`src/rtl/keypad_scanner.sv`:
```
// 4x3 matrix keypad scanner: column drive, row synchronizer, frame-based
// debounce, one-hot row/col outputs with held level and new-press strobe.
module keypad_scanner #(
  parameter int unsigned SCAN_DIV        = 1000,
  parameter int unsigned DEBOUNCE_FRAMES = 20
) (
  input  logic       clk,
  input  logic       rst,
  input  logic [3:0] key_row_n,
  output logic [2:0] key_col_n,
  output logic       row1,
  output logic       row2,
  output logic       row3,
  output logic       row4,
  output logic       col1,
  output logic       col2,
  output logic       col3,
  output logic       key_valid,
  output logic       key_press
);

  localparam logic [15:0] DIV_LAST = 16'(SCAN_DIV - 1);
  localparam logic [7:0]  DF       = 8'(DEBOUNCE_FRAMES);

  typedef enum logic [1:0] {IDLE, CANDIDATE, PRESSED, RELEASE} state_t;

  logic [3:0]  sync1, sync2;
  logic [15:0] div;
  logic [1:0]  idx;
  logic        sample;
  logic        frame_done;
  logic [3:0]  acc0, acc1, acc2;

  logic        found;
  logic [1:0]  f_row, f_col;

  state_t      state, state_n;
  logic [7:0]  cnt, cnt_n;
  logic [1:0]  cand_row, cand_row_n, cand_col, cand_col_n;
  logic        load, clear;

  logic [3:0]  rows;
  logic [2:0]  cols;

  assign sample    = (div == DIV_LAST);
  assign key_col_n = ~(3'b001 << idx);

  always_ff @(posedge clk) begin
    if (rst) begin
      sync1      <= '1;
      sync2      <= '1;
      div        <= '0;
      idx        <= '0;
      frame_done <= 1'b0;
      acc0       <= '0;
      acc1       <= '0;
      acc2       <= '0;
    end else begin
      sync1      <= key_row_n;
      sync2      <= sync1;
      frame_done <= sample && (idx == 2'd2);
      if (sample) begin
        div <= '0;
        idx <= (idx == 2'd2) ? 2'd0 : idx + 2'd1;
      end else begin
        div <= div + 16'd1;
      end
      // A column sample can never coincide with frame_done (SCAN_DIV >= 4)
      if (frame_done) begin
        acc0 <= '0;
        acc1 <= '0;
        acc2 <= '0;
      end else if (sample) begin
        case (idx)
          2'd0:    acc0 <= ~sync2;
          2'd1:    acc1 <= ~sync2;
          default: acc2 <= ~sync2;
        endcase
      end
    end
  end

  // Lowest row wins, then lowest column within that row
  always_comb begin
    found = 1'b0;
    f_row = '0;
    f_col = '0;
    for (int unsigned r = 0; r < 4; r++) begin
      if (!found && acc0[r]) begin
        found = 1'b1; f_row = 2'(r); f_col = 2'd0;
      end
      if (!found && acc1[r]) begin
        found = 1'b1; f_row = 2'(r); f_col = 2'd1;
      end
      if (!found && acc2[r]) begin
        found = 1'b1; f_row = 2'(r); f_col = 2'd2;
      end
    end
  end

  always_ff @(posedge clk) begin
    if (rst) begin
      state    <= IDLE;
      cnt      <= '0;
      cand_row <= '0;
      cand_col <= '0;
    end else begin
      state    <= state_n;
      cnt      <= cnt_n;
      cand_row <= cand_row_n;
      cand_col <= cand_col_n;
    end
  end

  always_comb begin
    state_n    = state;
    cnt_n      = cnt;
    cand_row_n = cand_row;
    cand_col_n = cand_col;
    load       = 1'b0;
    clear      = 1'b0;
    if (frame_done) begin
      case (state)
        IDLE: begin
          if (found) begin
            cand_row_n = f_row;
            cand_col_n = f_col;
            cnt_n      = 8'd1;
            if (DF == 8'd1) begin
              state_n = PRESSED;
              load    = 1'b1;
            end else begin
              state_n = CANDIDATE;
            end
          end
        end
        CANDIDATE: begin
          if (!found) begin
            state_n = IDLE;
          end else if (f_row == cand_row && f_col == cand_col) begin
            cnt_n = cnt + 8'd1;
            if (cnt + 8'd1 == DF) begin
              state_n = PRESSED;
              load    = 1'b1;
            end
          end else begin
            cand_row_n = f_row;
            cand_col_n = f_col;
            cnt_n      = 8'd1;
          end
        end
        PRESSED: begin
          if (!found) begin
            cnt_n = 8'd1;
            if (DF == 8'd1) begin
              state_n = IDLE;
              clear   = 1'b1;
            end else begin
              state_n = RELEASE;
            end
          end
        end
        default: begin
          if (found) begin
            state_n = PRESSED;
          end else begin
            cnt_n = cnt + 8'd1;
            if (cnt + 8'd1 == DF) begin
              state_n = IDLE;
              clear   = 1'b1;
            end
          end
        end
      endcase
    end
  end

  always_ff @(posedge clk) begin
    if (rst) begin
      rows      <= '0;
      cols      <= '0;
      key_valid <= 1'b0;
      key_press <= 1'b0;
    end else begin
      key_press <= load;
      if (load) begin
        rows      <= 4'b0001 << cand_row_n;
        cols      <= 3'b001 << cand_col_n;
        key_valid <= 1'b1;
      end else if (clear) begin
        rows      <= '0;
        cols      <= '0;
        key_valid <= 1'b0;
      end
    end
  end

  assign {row4, row3, row2, row1} = rows;
  assign {col3, col2, col1}       = cols;

endmodule
```
`config.mk`:
```
export PLATFORM = asap7
export DESIGN_NAME = keypad_scanner
export DESIGN_NICKNAME = d
export VERILOG_FILES = /design/src/rtl/keypad_scanner.sv
export SDC_FILE = /design/constraint.sdc
export NUM_CORES = 1
export LEC_CHECK = 0
export BUFFER_PORTS_ARGS = -buffer_cell BUFx2_ASAP7_75t_R
export CAP_MARGIN = 25
export CORE_ASPECT_RATIO = 1.4
export CORE_MARGIN = 1
export CORE_UTILIZATION = 60
export CORNER = TC
export CTS_BUF_LIST = BUFx16f_ASAP7_75t_R
export CTS_CLUSTER_DIAMETER = 5
export DETAILED_ROUTE_END_ITERATION = 8
export PLACE_DENSITY = 0.81
export SLEW_MARGIN = 25
export SYNTH_ARGS = -nofsm -noshare
export SYNTH_HDL_FRONTEND = slang
export SYNTH_SLANG_ARGS = --single-unit
```
`constraint.sdc`:
```
# times in ps, capacitances in fF
create_clock -name clk -period 490 [get_ports clk]
set_clock_uncertainty 20 [all_clocks]
set_input_delay 98 -clock clk [delete_from_list [all_inputs] [get_ports clk]]
set_output_delay 98 -clock clk [all_outputs]
set_load 1 [all_outputs]
```
* Word level (Yosys, flattened, before mapping)
Cells that the tools add are included.
Operators by class: add/sub/neg operators 3, $mul 0, divide/modulo/power cells 0, $lt $le $gt $ge 0, equal/unequal tests 14, shift operators 3, mux-type cells 71, bitwise gates (word level) 3, reduce and logical (&&, ||, !) cells 37
Operator list (count):
- $mux 2 | 34
- $mux 8 | 5
- $mux 1 | 24
- $pmux 8 s3 | 1
- $add 16x1->16 const B | 1
- $eq 16x10->1 const B | 1
- $logic_and 1x1->1 | 13
- $logic_not 1->1 | 11
- $add 8x1->8 const B | 1
- $eq 8x5->1 const B | 1
- $mux 4 | 2
- $pmux 2 s2 | 2
- $mux 3 | 2
- $ne 2x2->1 const B | 3
- $ne 3x3->1 const B | 2
- $pmux 2 s3 | 1
- $reduce_and 2->1 | 3
- $reduce_and 6->1 | 1
- $reduce_or 2->1 | 3
- $shl 1x2->3 const A | 2
- $reduce_and 5->1 | 1
- $eq 2x1->1 const B | 2
- $eq 2x2->1 | 2
- $eq 2x2->1 const B | 2
- 10 further kinds | 11
Word-level totals: bits in registers 62, bits in latches 0, RAM bits 0, ROM bits 0, input bits 6, word-level logic and storage cells 147, memories 0

* Depth between registers and ports, before layout
Gate-level depths: netlist of run 1.
depth in word-level cells 42, gate-level depth with buffers 8, mapped depth without buffers 7

* Least setup slack after synthesis of run 1
No wires, ideal clock.
path kind reg2reg, start point reg div[0], end point reg div[15], data arrival time 355.0 ps, setup slack 100.1 ps, stages on the path, launching flop included 8, path buffers 0, clock period less this slack 389.9 ps, cell sequence DFFHQNx1 -> OR5x1 -> OR4x1 -> OR5x1 -> OR3x1 -> OR2x2 -> XOR2x2 -> AND2x4
Between the ends: longest elaborated chain between the ends 2, elaborated cells on any way between the ends 3, classes of those cells add/sub: 1; eq/ne: 1; reduce/logical: 1
Ends and longest elaborated chain:
- start: declaration | line 28 | logic [15:0] div;
- start signal: assignment | line 66 | div <= div + 16'd1;
- parallel branches: the longest is 2 deep, another holds $add 16x1->16
Several ways; the timed one is not identified. A chain may end at the register's enable or synchronous reset.

* Final worst setup path of run 1
Same ends and word-level chain as after synthesis.

==> results of run 1 <==
## Yosys cell counts (10+ instances only)
cell / n / area share (%)
NOR2x1: 17 / 3.7
AND3x1: 27 / 5.9
NAND2x1: 39 / 8.5
OA211x2: 14 / 4.1
OR3x1: 11 / 2.4
AO21x1: 13 / 2.8
AND4x1: 10 / 2.5
BUFx2: 12 / 2.2
AND2x2: 10 / 2.2
DFFHQNx1: 62 / 45
INVx1: 24 / 2.6
OR2x2: 17 / 3.7
## flip-flops by register name (all words and copies together), names as in the netlist
signal / count
div: 16
cnt: 8
acc0: 4
acc1: 4
acc2: 4
rows: 4
sync1: 4
sync2: 4
cols: 3
cand_col: 2
cand_row: 2
idx: 2
state: 2
frame_done: 1
key_press: 1
key_valid: 1
## per-stage QoR
stage | instance area [µm²] | setup WS (ps) | hold WS, ps | utilization [%]
global placement | 42.8 | 89.1 | 25.8 | 66.1
finish | 47.0 | 86.9 | 26.1 | 72.5
global route | 47.0 | 75.7 | 27.7 | 72.5
floorplan | 40.3 | 100 | 25.7 | -
CTS | 47.0 | 86.9 | 26.2 | 72.5
detailed placement | 42.8 | 84.4 | 26.2 | 66.1
## worst max-delay path: cells and delay by family, from the launching register on
family | cells | cell delay, ps
xor gates and xnor gates | 1 | 34
DFF | 1 | 65
and+or+nand+nor | 6 | 271
## logic make-up (layout without fill, tap and decap cells)
family | count (synthesis) | after routing | synth area share (%)
and+or+nand+nor | 147 | 147 | 33.6
DFF | 62 | 62 | 44.8
AOI/OAI and AO/OA | 46 | 46 | 13.2
buffers and inverters | 36 | 58 | 4.77
xor gates and xnor gates | 9 | 9 | 3.58
## layer usage
layer  up-vias  wire (µm)
M7           -          0
M2        1379        227
M1        1072          -
M4          22         42
M3         121        320
M6           0          0
M5           0         19
## area by class of cell
class,instances,area (µm²)
multi-input combinational,202,20.3
sequential,62,18.1
fill,315,17.8
clock buffer,12,3.85
tap,70,2.04
timing repair buffer,18,1.33
inverter,24,1.05
clock inverter,4,0.335
## power by group through the flow
stage / sequential, mW / clock [mW] / combinational, mW
2_1_floorplan: 0.158 / 0 / 0.00569
3_3_place_gp: 0.158 / 0 / 0.00646
6_report: 0.154 / 0.246 / 0.00647
4_1_cts: 0.154 / 0.247 / 0.00651
3_5_place_dp: 0.158 / 0 / 0.00647
5_1_grt: 0.154 / 0.252 / 0.00680
## path summary, 6_finish.rpt
kind,start,end,cells past startpoint
max,div[0]$_SDFF_PP0_,div[15]$_SDFF_PP0_,7
min,sync1[3]$_SDFF_PP1_,sync2[3]$_SDFF_PP1_,1
max reg2reg,div[0]$_SDFF_PP0_,div[15]$_SDFF_PP0_,7
min reg2reg,sync1[3]$_SDFF_PP1_,sync2[3]$_SDFF_PP1_,1
==> impl_metrics.sql, run 1 <==
INSERT INTO impl_metrics (metric_group, metric, value, unit) VALUES
('power', 'p_sw', '0.0800', 'mW'),
('clocking', 'cts_resized', '0', ''),
('power', 'power.switching_fraction', '19.7', '%'),
('synth', 'yosysUniqueCellTypes', '29', ''),
('clocking', 'count_of_h_tree_levels_built_during_cts', '3', ''),
('global_routing', 'grt_use_total', '7.76', '%'),
('power', 'maximum_vdd_ir_drop', '3.11', 'mV'),
('timing', 'timing.final.crit_share', '82.3', '%'),
('timing', 'timing.final.hold_violations', '0', ''),
('global_routing', 'grt_pass1_vias', '2487', ''),
('synth', 'post_synth_inst_count', '300', ''),
('route', 'drt_drc_violations_left', '0', ''),
('timing', 'slew_violations', '0', ''),
('timing', 'setup_viol', '0', ''),
('critical_path', 'max_stage_delay', '65', 'ps'),
('timing', 'setup_tns', '0', 'ps'),
('global_routing', 'grt.m2_usage', '16.1', '%'),
('power', 'power_frac_clock', '60.5', '%'),
('synth', 'postSynthNetCount', '306', ''),
('finish', 'layout.cells.non_filler', '392', ''),
('global_routing', 'gr_overflow_total', '0', ''),
('timing', 'worst-slew-pin-transition', '109', 'ps'),
('synth', 'synthesized_area_per_cell', '0.134', 'µm²'),
('critical_path', 'cpMaxStageDelayCell', 'OR5x1', ''),
('global_routing', 'largest_net_degree_at_the_start_of_global_routing', '17', ''),
('global_routing', 'grt-busiest-layer', 'M3', ''),
('critical_path', 'reg2reg_slack', '87', 'ps'),
('clocking', 'tritoncts', 'done', ''),
('finish', 'finish.net_count', '323', ''),
('critical_path', 'endpoint_kind', 'register', ''),
('route', 'route.detailed.wl_per_inst', '1.55', 'µm'),
('clocking', 'clockBufferDepth', '2', ''),
('floorplan', 'placeableCoreArea', '64.8', 'µm²'),
('clocking', 'cts_buffers', '9', ''),
('floorplan', 'die_area', '104', 'µm²'),
('placement', 'placedCellCount', '376', ''),
('route', 'routed-via-count', '2594', ''),
('synth', 'ys_warn_count', '1', ''),
('critical_path', 'worst-path-max-fanout', '5', ''),
('clocking', 'cts.hold.buffers_added', '0', ''),
('synth', 'prevailing_post_synth_register_cell', 'DFFHQNx1', ''),
('floorplan', 'fp-row-count', '35', ''),
('placement', 'numPortBuffers', '17', ''),
('critical_path', 'critPathMostFrequentCell', 'OR5x1', ''),
('clocking', 'root_buffer', 'BUFx16f', ''),
('clocking', 'insertion_delay', '47', 'ps'),
('global_routing', 'grt_first_pass_wirelength', '1.04', 'mm'),
('synth', 'syn_area', '40.3', 'µm²'),
('clocking', 'cts.reportedPaths.clkPinSlew', '11', 'ps'),
('placement', 'place.gp.congestion', '0.531', ''),
('global_routing', 'grtUsagem4', '2.17', '%'),
('route', 'route.detailed.vias_per_inst', '6.62', ''),
('clocking', 'cts_num_sinks', '62', ''),
('power', 'total_leakage_power', '47.0', 'nW'),
('floorplan', 'num_io_pins', '18', ''),
('route', 'finalWirelength', '609', 'µm'),
('power', 'pwr_density_cell', '8650', 'mW/mm²'),
('synth', 'async_reset_ff_share', '0', '%'),
('timing', 'finalCriticalPeriod', '403', 'ps'),
('power', 'p_comb_share', '1.6', '%'),
('job', 'maxCapViolCount', '0', ''),
('synth', 'yosys_register_bits', '62', ''),
('critical_path', 'setup.worst_path.start_class', 'register', ''),
('power', 'cellInternalPower', '0.327', 'mW'),
('critical_path', 'cp.required', '504', 'ps'),
('timing', 'max_slew_margin', '66.0', '%'),
('finish', 'post_route_cells_drive_above_1_share', '28.9', '%'),
('run_status', 'outcome', 'completed', ''),
('power', 'total_power', '0.407', 'mW'),
('route', 'drt_iter0_drc', '73', ''),
('min_path', 'min_path_type', 'reg2reg', '');
Power figures use the tool's default switching activity.
==> inputs of run 2 (changes only) <==
CORE_UTILIZATION = 54   (was 60)
PLACE_DENSITY = 0.77   (was 0.81)
clock period = 370 ps   (was 490 ps; I/O delays follow)
==> run 2 against run 1 <==
Non-clock buffer count increased by 27. Sequential share of layout area decreased by 1.2 points. Register-to-register slack got worse by 78 ps. First-iteration DRC count decreased by 16%. Utilization decreased by 5.5 points. Final cell count increased by 7.4%. Flip-flop and latch count unchanged. Design area increased by 3.1%. Total power increased by 15%. Critical path type unchanged.
==> impl_metrics.sql, run 2 (same netlist as run 1, synthesis figures left out) <==
INSERT INTO impl_metrics (metric_group, metric, value, unit) VALUES
('critical_path', 'cp.arrival', '374', 'ps'),
('placement', 'half_perimeter_wire_length_of_the_detailed_placement_result', '481', 'µm'),
('critical_path', 'max_stage_delay', '59', 'ps'),
('route', 'drt_drc_violations_left', '0', ''),
('critical_path', 'critPathMostFrequentCell', 'OR5x1', ''),
('finish', 'layout.cells.non_filler', '421', ''),
('floorplan', 'fp-row-count', '37', ''),
('timing', 'rsz_0062_raised_after_global_routing', 'false', ''),
('global_routing', 'gr_overflow_total', '0', ''),
('floorplan', 'die_height', '12.2', 'µm'),
('critical_path', 'timing_worst_setup_path_type', 'reg2reg', ''),
('critical_path', 'reg2reg_slack', '9', 'ps'),
('floorplan', 'initial_core_utilization', '55.8', '%'),
('clocking', 'cts.hold.buffers_added', '0', ''),
('route', 'finalWirelength', '651', 'µm'),
('global_routing', 'largest_net_degree_at_the_start_of_global_routing', '16', ''),
('route', 'routed-via-count', '2699', ''),
('critical_path', 'cp.required', '382', 'ps'),
('min_path', 'min_path_type', 'reg2reg', ''),
('power', 'pwr_density_cell', '9670', 'mW/mm²'),
('critical_path', 'cpMaxStageDelayCell', 'DFFHQNx1', ''),
('timing', 'timing.final.crit_share', '97.6', '%'),
('clocking', 'tritoncts', 'done', ''),
('timing', 'setup_viol', '0', ''),
('floorplan', 'num_io_pins', '18', ''),
('finish', 'nFillCells', '377', ''),
('min_path', 'hold-path-cell-count', '1', ''),
('finish', 'final_util', '67.0', '%'),
('critical_path', 'worst-path-max-fanout', '4', ''),
('placement', 'placedCellCount', '406', ''),
('timing', 'slew_violations', '0', ''),
('global_routing', 'grt_use_total', '7.54', '%'),
('critical_path', 'cp_num_buf_inv', '0', ''),
('placement', 'numPortBuffers', '17', ''),
('route', 'drt_first_pass_iters', '4', ''),
('finish', 'post_route_cells_drive_above_1_share', '33.7', '%'),
('timing', 'setup_tns', '0', 'ps'),
('finish', 'antenna-diode-count', '0', ''),
('floorplan', 'placeableCoreArea', '72.3', 'µm²'),
('route', 'route.detailed.wl_per_inst', '1.55', 'µm'),
('finish', 'finish.net_count', '350', ''),
('finish', 'regMostFlops', 'div', ''),
('run_status', 'outcome', 'completed', ''),
('global_routing', 'grt_first_pass_wirelength', '1.10', 'mm'),
('placement', 'place.gp.congestion', '0.570', ''),
('clocking', 'cts.reportedPaths.clkPinSlew', '9', 'ps'),
('finish', 'layout.cells.most_common_list', 'DFFHQNx1 (62), NAND2x1 (39), BUFx3 (28)', ''),
('timing', 'finalCriticalPeriod', '361', 'ps'),
('power', 'total_leakage_power', '50.7', 'nW'),
('critical_path', 'timing.critical_path.cells', 'OR5x1, OR4x1, OR5x1, OR3x1, OR2x2, XOR2x2, AND2x4', ''),
('timing', 'timing.fmax', '2770', 'MHz'),
('clocking', 'cts_buffers', '9', ''),
('clocking', 'root_buffer', 'BUFx16f', ''),
('finish', 'area_growth', '20.2', '%'),
('power', 'total_power', '0.468', 'mW'),
('finish', 'largest_register_ff_count', '16', ''),
('power', 'maximum_vdd_ir_drop', '3.71', 'mV'),
('job', 'maxCapViolCount', '0', ''),
('timing', 'worst-slew-pin-transition', '105', 'ps'),
('global_routing', 'grt_pass1_vias', '2723', ''),
('route', 'route.detailed.vias_per_inst', '6.41', ''),
('floorplan', 'die_area', '114', 'µm²'),
('route', 'postRouteAntennaNets', '0', ''),
('clocking', 'insertion_delay', '46', 'ps'),
('finish', 'biggestRegsByFlops', 'div: 16 flops, cnt: 8 flops', ''),
('clocking', 'cts_num_sinks', '62', ''),
('critical_path', 'setup.worst_path.start_class', 'register', ''),
('timing', 'max_slew_margin', '67.2', '%'),
('clocking', 'clockBufferDepth', '2', ''),
('finish', 'layout_commonest_cell', 'DFFHQNx1', ''),
('route', 'drt_iter0_drc', '61', ''),
('critical_path', 'ff2ff_path_depth', '7', ''),
('critical_path', 'worst-path-stages', '7', ''),
('critical_path', 'cpLargestDelayFamily', 'simple AND/OR/NAND/NOR gates', ''),
('timing', 'timing.final.hold_violations', '0', ''),
('clocking', 'count_of_h_tree_levels_built_during_cts', '3', ''),
('floorplan', 'die-width', '9.30', 'µm'),
('critical_path', 'endpoint_kind', 'register', '');
## run 2: timing repair
action                                  in CTS  in global routing
setup buffers                                0                  1
resized for setup                            0                  1
endpoints found under the setup margin       0                  7
## run 2: worst register-to-register path, delay by kind of cell (launching register included)
kind          cells  stage delay [ps]
simple gates      6              235
xor+xnor          1               34
flops             1               59
## run 2: where the power goes
group / switching [mW] / total, mW / internal (mW)
logic: 0.00569 / 0.0102 / 0.00453
registers: 0.00118 / 0.204 / 0.203
clock network: 0.0846 / 0.254 / 0.169
## run 2: cell type report
cell class | count | area, µm² | share of cell area (%)
multi-input cells | 202 | 20.3 | 41.9
inverters | 24 | 1.05 | 2.17
clock inverters | 5 | 0.277 | 0.572
well taps | 74 | 2.16 | 4.45
clock buffers | 9 | 2.89 | 5.96
flip-flops and latches | 62 | 18.1 | 37.3
repair buffers | 45 | 3.69 | 7.61
## run 2: per-layer routing
metal	track usage (%)	wire length, µm
M2	13.8	236
M3	17.1	353
M4	2.11	35
M5	3.50	25
M6	0	0
M7	0	0
## run 2: per-stage QoR
| stage | hold slack [ps] | setup slack, ps | cell area (µm²) |
|---|---|---|---|
| 2_1_floorplan | 25.7 | -13.2 | 40.3 |
| 3_3_place_gp | 25.8 | 6.25 | 45.2 |
| 3_5_place_dp | 26.3 | -0.825 | 45.2 |
| 4_1_cts | 26.6 | 2.95 | 48.4 |
| 5_1_grt | 25.7 | 1.44 | 48.5 |
| 6_report | 24.3 | 8.76 | 48.5 |
## run 2: worst paths after layout
path,from,end
max,div[2]$_SDFF_PP0_,div[15]$_SDFF_PP0_
min,sync1[2]$_SDFF_PP1_,sync2[2]$_SDFF_PP1_
max reg2reg,div[2]$_SDFF_PP0_,div[15]$_SDFF_PP0_
min reg2reg,sync1[2]$_SDFF_PP1_,sync2[2]$_SDFF_PP1_
==> inputs of run 3 (changes only) <==
ABC_AREA = 1   (was not set)
BUFFER_PORTS_ARGS = not set   (was -buffer_cell BUFx2_ASAP7_75t_R)
CORE_UTILIZATION = 57   (was 54)
DONT_BUFFER_PORTS = 1   (was not set)
PLACE_DENSITY = 0.78   (was 0.77)
==> run 3 against run 2 <==
Non-clock buffer count decreased by 32. Clock power increased by 19%. Synthesized cell count increased by 31%. Utilization decreased by 0.59 points. Register-to-register slack improved by 3 ps.
==> impl_metrics.sql, run 3 <==
INSERT INTO impl_metrics (metric_group, metric, value, unit) VALUES
('run_status', 'outcome', 'completed', ''),
('route', 'drt_first_pass_iters', '3', ''),
('synth', 'post_synth_inst_count', '392', ''),
('placement', 'half_perimeter_wire_length_of_the_detailed_placement_result', '567', 'µm'),
('finish', 'final_util', '66.5', '%'),
('synth', 'synth_comb_area_leader', 'simple AND/OR/NAND/NOR gates', ''),
('synth', 'yosys.area.top_type', 'DFFHQNx1', ''),
('route', 'postRouteAntennaNets', '0', ''),
('global_routing', 'grt_first_pass_wirelength', '1.26', 'mm'),
('clocking', 'count_of_h_tree_levels_built_during_cts', '3', ''),
('timing', 'worst-slew-pin-transition', '150', 'ps'),
('synth', 'synth-simple-area-share', '39.7', '%'),
('clocking', 'postCtsSetupRepairBufs', '0', ''),
('route', 'drt_iter0_drc', '29', ''),
('route', 'wl_m2', '258', 'µm'),
('critical_path', 'endpoint_kind', 'register', ''),
('route', 'route.detailed.wl_per_inst', '1.46', 'µm'),
('synth', 'synth_compound_area_share', '16.7', '%'),
('floorplan', 'die-width', '9.91', 'µm'),
('clocking', 'root_buffer', 'BUFx16f', ''),
('critical_path', 'cp.required', '381', 'ps'),
('route', 'drt_drc_violations_left', '0', ''),
('timing', 'slew_violations', '0', ''),
('timing', 'finalCriticalPeriod', '358', 'ps'),
('clocking', 'clockBufferDepth', '2', ''),
('route', 'route.detailed.vias_per_inst', '6.08', ''),
('clocking', 'cts_num_sinks', '62', ''),
('global_routing', 'gr_overflow_total', '0', ''),
('route', 'wl_m3', '405', 'µm'),
('floorplan', 'num_io_pins', '18', ''),
('timing', 'timing.fmax', '2790', 'MHz'),
('route', 'finalWirelength', '719', 'µm'),
('finish', 'finish.net_count', '413', ''),
('floorplan', 'die_area', '130', 'µm²'),
('synth', 'post_synth_fa_ha_maj_area_fraction', '0', '%'),
('finish', 'biggestRegsByFlops', 'div: 16 flops, cnt: 8 flops', ''),
('global_routing', 'largest_net_degree_at_the_start_of_global_routing', '17', ''),
('placement', 'dp_slack', '7.96', 'ps'),
('synth', 'ys_warn_count', '1', ''),
('floorplan', 'fp-row-count', '40', ''),
('global_routing', 'grt_pass1_vias', '2985', ''),
('power', 'pwr_density_cell', '9120', 'mW/mm²'),
('clocking', 'insertion_delay', '46', 'ps'),
('synth', 'synth_xor_xnor_area_share', '0.642', '%'),
('synth', 'synth_top_cells_by_count', 'DFFHQNx1 (62), NAND2x1 (59), INVx1 (55)', ''),
('min_path', 'min_path_type', 'in2reg', ''),
('global_routing', 'grt_use_total', '7.56', '%'),
('route', 'wl_m4', '28', 'µm'),
('finish', 'area_used_by_multi_input_combinational_logic', '28.5', 'µm²'),
('synth', 'yosysTopAreaCellShare', '36.2', '%'),
('timing', 'worst_slack', '11.8', 'ps'),
('floorplan', 'initial_core_utilization', '58.6', '%'),
('synth', 'post_synth_main_area_contributors', 'DFFHQNx1 (36%), NAND2x1 (10%), AOI21x1 (6.1%)', ''),
('synth', 'async_reset_ff_share', '0', '%'),
('synth', 'most_common_cell_in_the_netlist', 'DFFHQNx1', ''),
('synth', 'postSynthNetCount', '398', ''),
('finish', 'layout.cells.most_common_list', 'DFFHQNx1 (61), NAND2x1 (59), INVx1 (56)', ''),
('critical_path', 'setup.worst_path.start_class', 'register', ''),
('job', 'maxCapViolCount', '0', ''),
('finish', 'nFillCells', '435', ''),
('finish', 'area_growth', '13.3', '%'),
('critical_path', 'timing_worst_setup_path_type', 'reg2reg', ''),
('timing', 'setup_viol', '0', ''),
('power', 'total_power', '0.516', 'mW'),
('timing', 'timing.final.hold_violations', '0', ''),
('floorplan', 'placeableCoreArea', '85.1', 'µm²'),
('critical_path', 'reg2reg_slack', '12', 'ps'),
('finish', 'largest_register_ff_count', '16', ''),
('critical_path', 'worst-path-max-fanout', '6', ''),
('timing', 'setup_tns', '0', 'ps'),
('placement', 'place.gp.congestion', '0.565', ''),
('synth', 'yosysUniqueCellTypes', '28', ''),
('floorplan', 'die_height', '13.1', 'µm'),
('power', 'total_leakage_power', '53.7', 'nW'),
('synth', 'synthesized_area_per_cell', '0.127', 'µm²'),
('critical_path', 'worst_setup_path_startpoint', 'acc1[0]$_SDFFE_PP0P_', ''),
('clocking', 'cts_buffers', '9', ''),
('clocking', 'cts.reportedPaths.clkPinSlew', '10', 'ps'),
('route', 'routed-via-count', '2992', ''),
('critical_path', 'regToRegStartpoint', 'acc1[0]$_SDFFE_PP0P_', ''),
('synth', 'seq_area_frac_synth', '36.2', '%'),
('synth', 'prevailing_post_synth_register_cell', 'DFFHQNx1', ''),
('timing', 'timing.final.crit_share', '96.8', '%'),
('synth', 'yosys_register_bits', '62', ''),
('critical_path', 'ff2ff_path_depth', '10', ''),
('power', 'maximum_vdd_ir_drop', '4.53', 'mV'),
('finish', 'antenna-diode-count', '0', ''),
('timing', 'max_slew_margin', '53.2', '%'),
('finish', 'regMostFlops', 'div', ''),
('clocking', 'tritoncts', 'done', ''),
('synth', 'syn_area', '49.9', 'µm²'),
('critical_path', 'worstSetupEndpoint', 'cols[1]$_SDFFE_PP0P_', ''),
('placement', 'numPortBuffers', '0', ''),
('timing', 'rsz_0062_raised_after_global_routing', 'false', ''),
('finish', 'seq_area', '18.1', 'µm²'),
('finish', 'layout_commonest_cell', 'DFFHQNx1', ''),
('critical_path', 'cp.arrival', '369', 'ps'),
('critical_path', 'rr_endpoint', 'cols[1]$_SDFFE_PP0P_', ''),
('finish', 'post_route_cells_drive_above_1_share', '18.7', '%');
[run 3: cell count changes after synthesis, sizes merged, moves of 21 or more]
cell	delta
NAND2	+25
NAND3	+21
INV	+35
AOI21	+26
OAI21	+21
NOR2	+23
[run 3: layer usage]
| layer | global-route usage (%) | share of wire (%) | vias up |
|---|---|---|---|
| M6 | 0 | 0 | 0 |
| M1 | - | - | 1281 |
| M5 | 3.13 | 3.8 | 0 |
| M4 | 2.17 | 3.9 | 30 |
| M2 | 14.3 | 36 | 1607 |
| M7 | 0 | 0 | - |
| M3 | 17.1 | 56 | 74 |
[run 3: cell families after synthesis]
group,after synthesis
simple gates,184
compound gates,76
buf+inv,68
flops,62
xor+xnor,2
[run 3: worst min-delay path by stage]
| stage | startpoint | cells past startpoint | slack [ps] | endpoint |
|---|---|---|---|---|
| 6_report | rst | 1 | 3 | key_press$_SDFF_PP0_ |
| 5_1_grt | rst | 1 | 2 | key_press$_SDFF_PP0_ |
| 4_1_cts | rst | 1 | 0.5 | cnt[5]$_SDFFE_PP0P_ |
| 3_5_place_dp | sync1[2]$_SDFF_PP1_ | 1 | 27 | sync2[2]$_SDFF_PP1_ |
| 3_3_place_gp | sync1[3]$_SDFF_PP1_ | 1 | 27 | sync2[3]$_SDFF_PP1_ |
| 2_1_floorplan | sync1[0]$_SDFF_PP1_ | 1 | 26 | sync2[0]$_SDFF_PP1_ |
[run 3: layout make-up]
class | count | share of cell area, %
Clock inverter | 5 | 0.593
Multi-Input combinational cell | 262 | 50.3
Inverter | 59 | 4.66
Timing Repair Buffer | 13 | 2.06
Sequential cell | 62 | 32.0
Tap cell | 80 | 4.12
Clock buffer | 11 | 6.24
[run 3: what timing repair did]
action / 4_1_cts / 5_1_grt
endpoints found under the hold margin: 1 / 2
endpoints found under the setup margin: 0 / 6
resized for setup: 0 / 1
hold buffers: 1 / 1
[run 3: stage by stage]
stage | cell area [µm²] | cells | hold slack [ps]
CTS | 56.5 | 491 | 0.505
detailed placement | 52.6 | 474 | 27.2
finish | 56.6 | 492 | 3.39
global placement | 52.6 | 474 | 26.7
floorplan | 49.9 | 392 | 25.7
global route | 56.6 | 492 | 2.09
[run 3: critical path: stages, from the launching register on]
cell and delay (ps):
DFFHQNx2 73, NAND2x1 32, NOR2x2 22, NAND2x2 22, AO21x1 21, XNOR2x2 37, OAI21x1 16, NOR2x1 32
AOI21x1 27, NAND2x2 23, OAI21x1 16
[run 3: report_power, final]
part | total (mW) | internal, mW | switching (mW) | leakage [nW]
logic | 0.00846 | 0.00293 | 0.00550 | 34.1
clock network | 0.303 | 0.207 | 0.0959 | 5.96
registers | 0.204 | 0.203 | 0.00158 | 13.6
total | 0.516 | 0.413 | 0.103 | 53.7
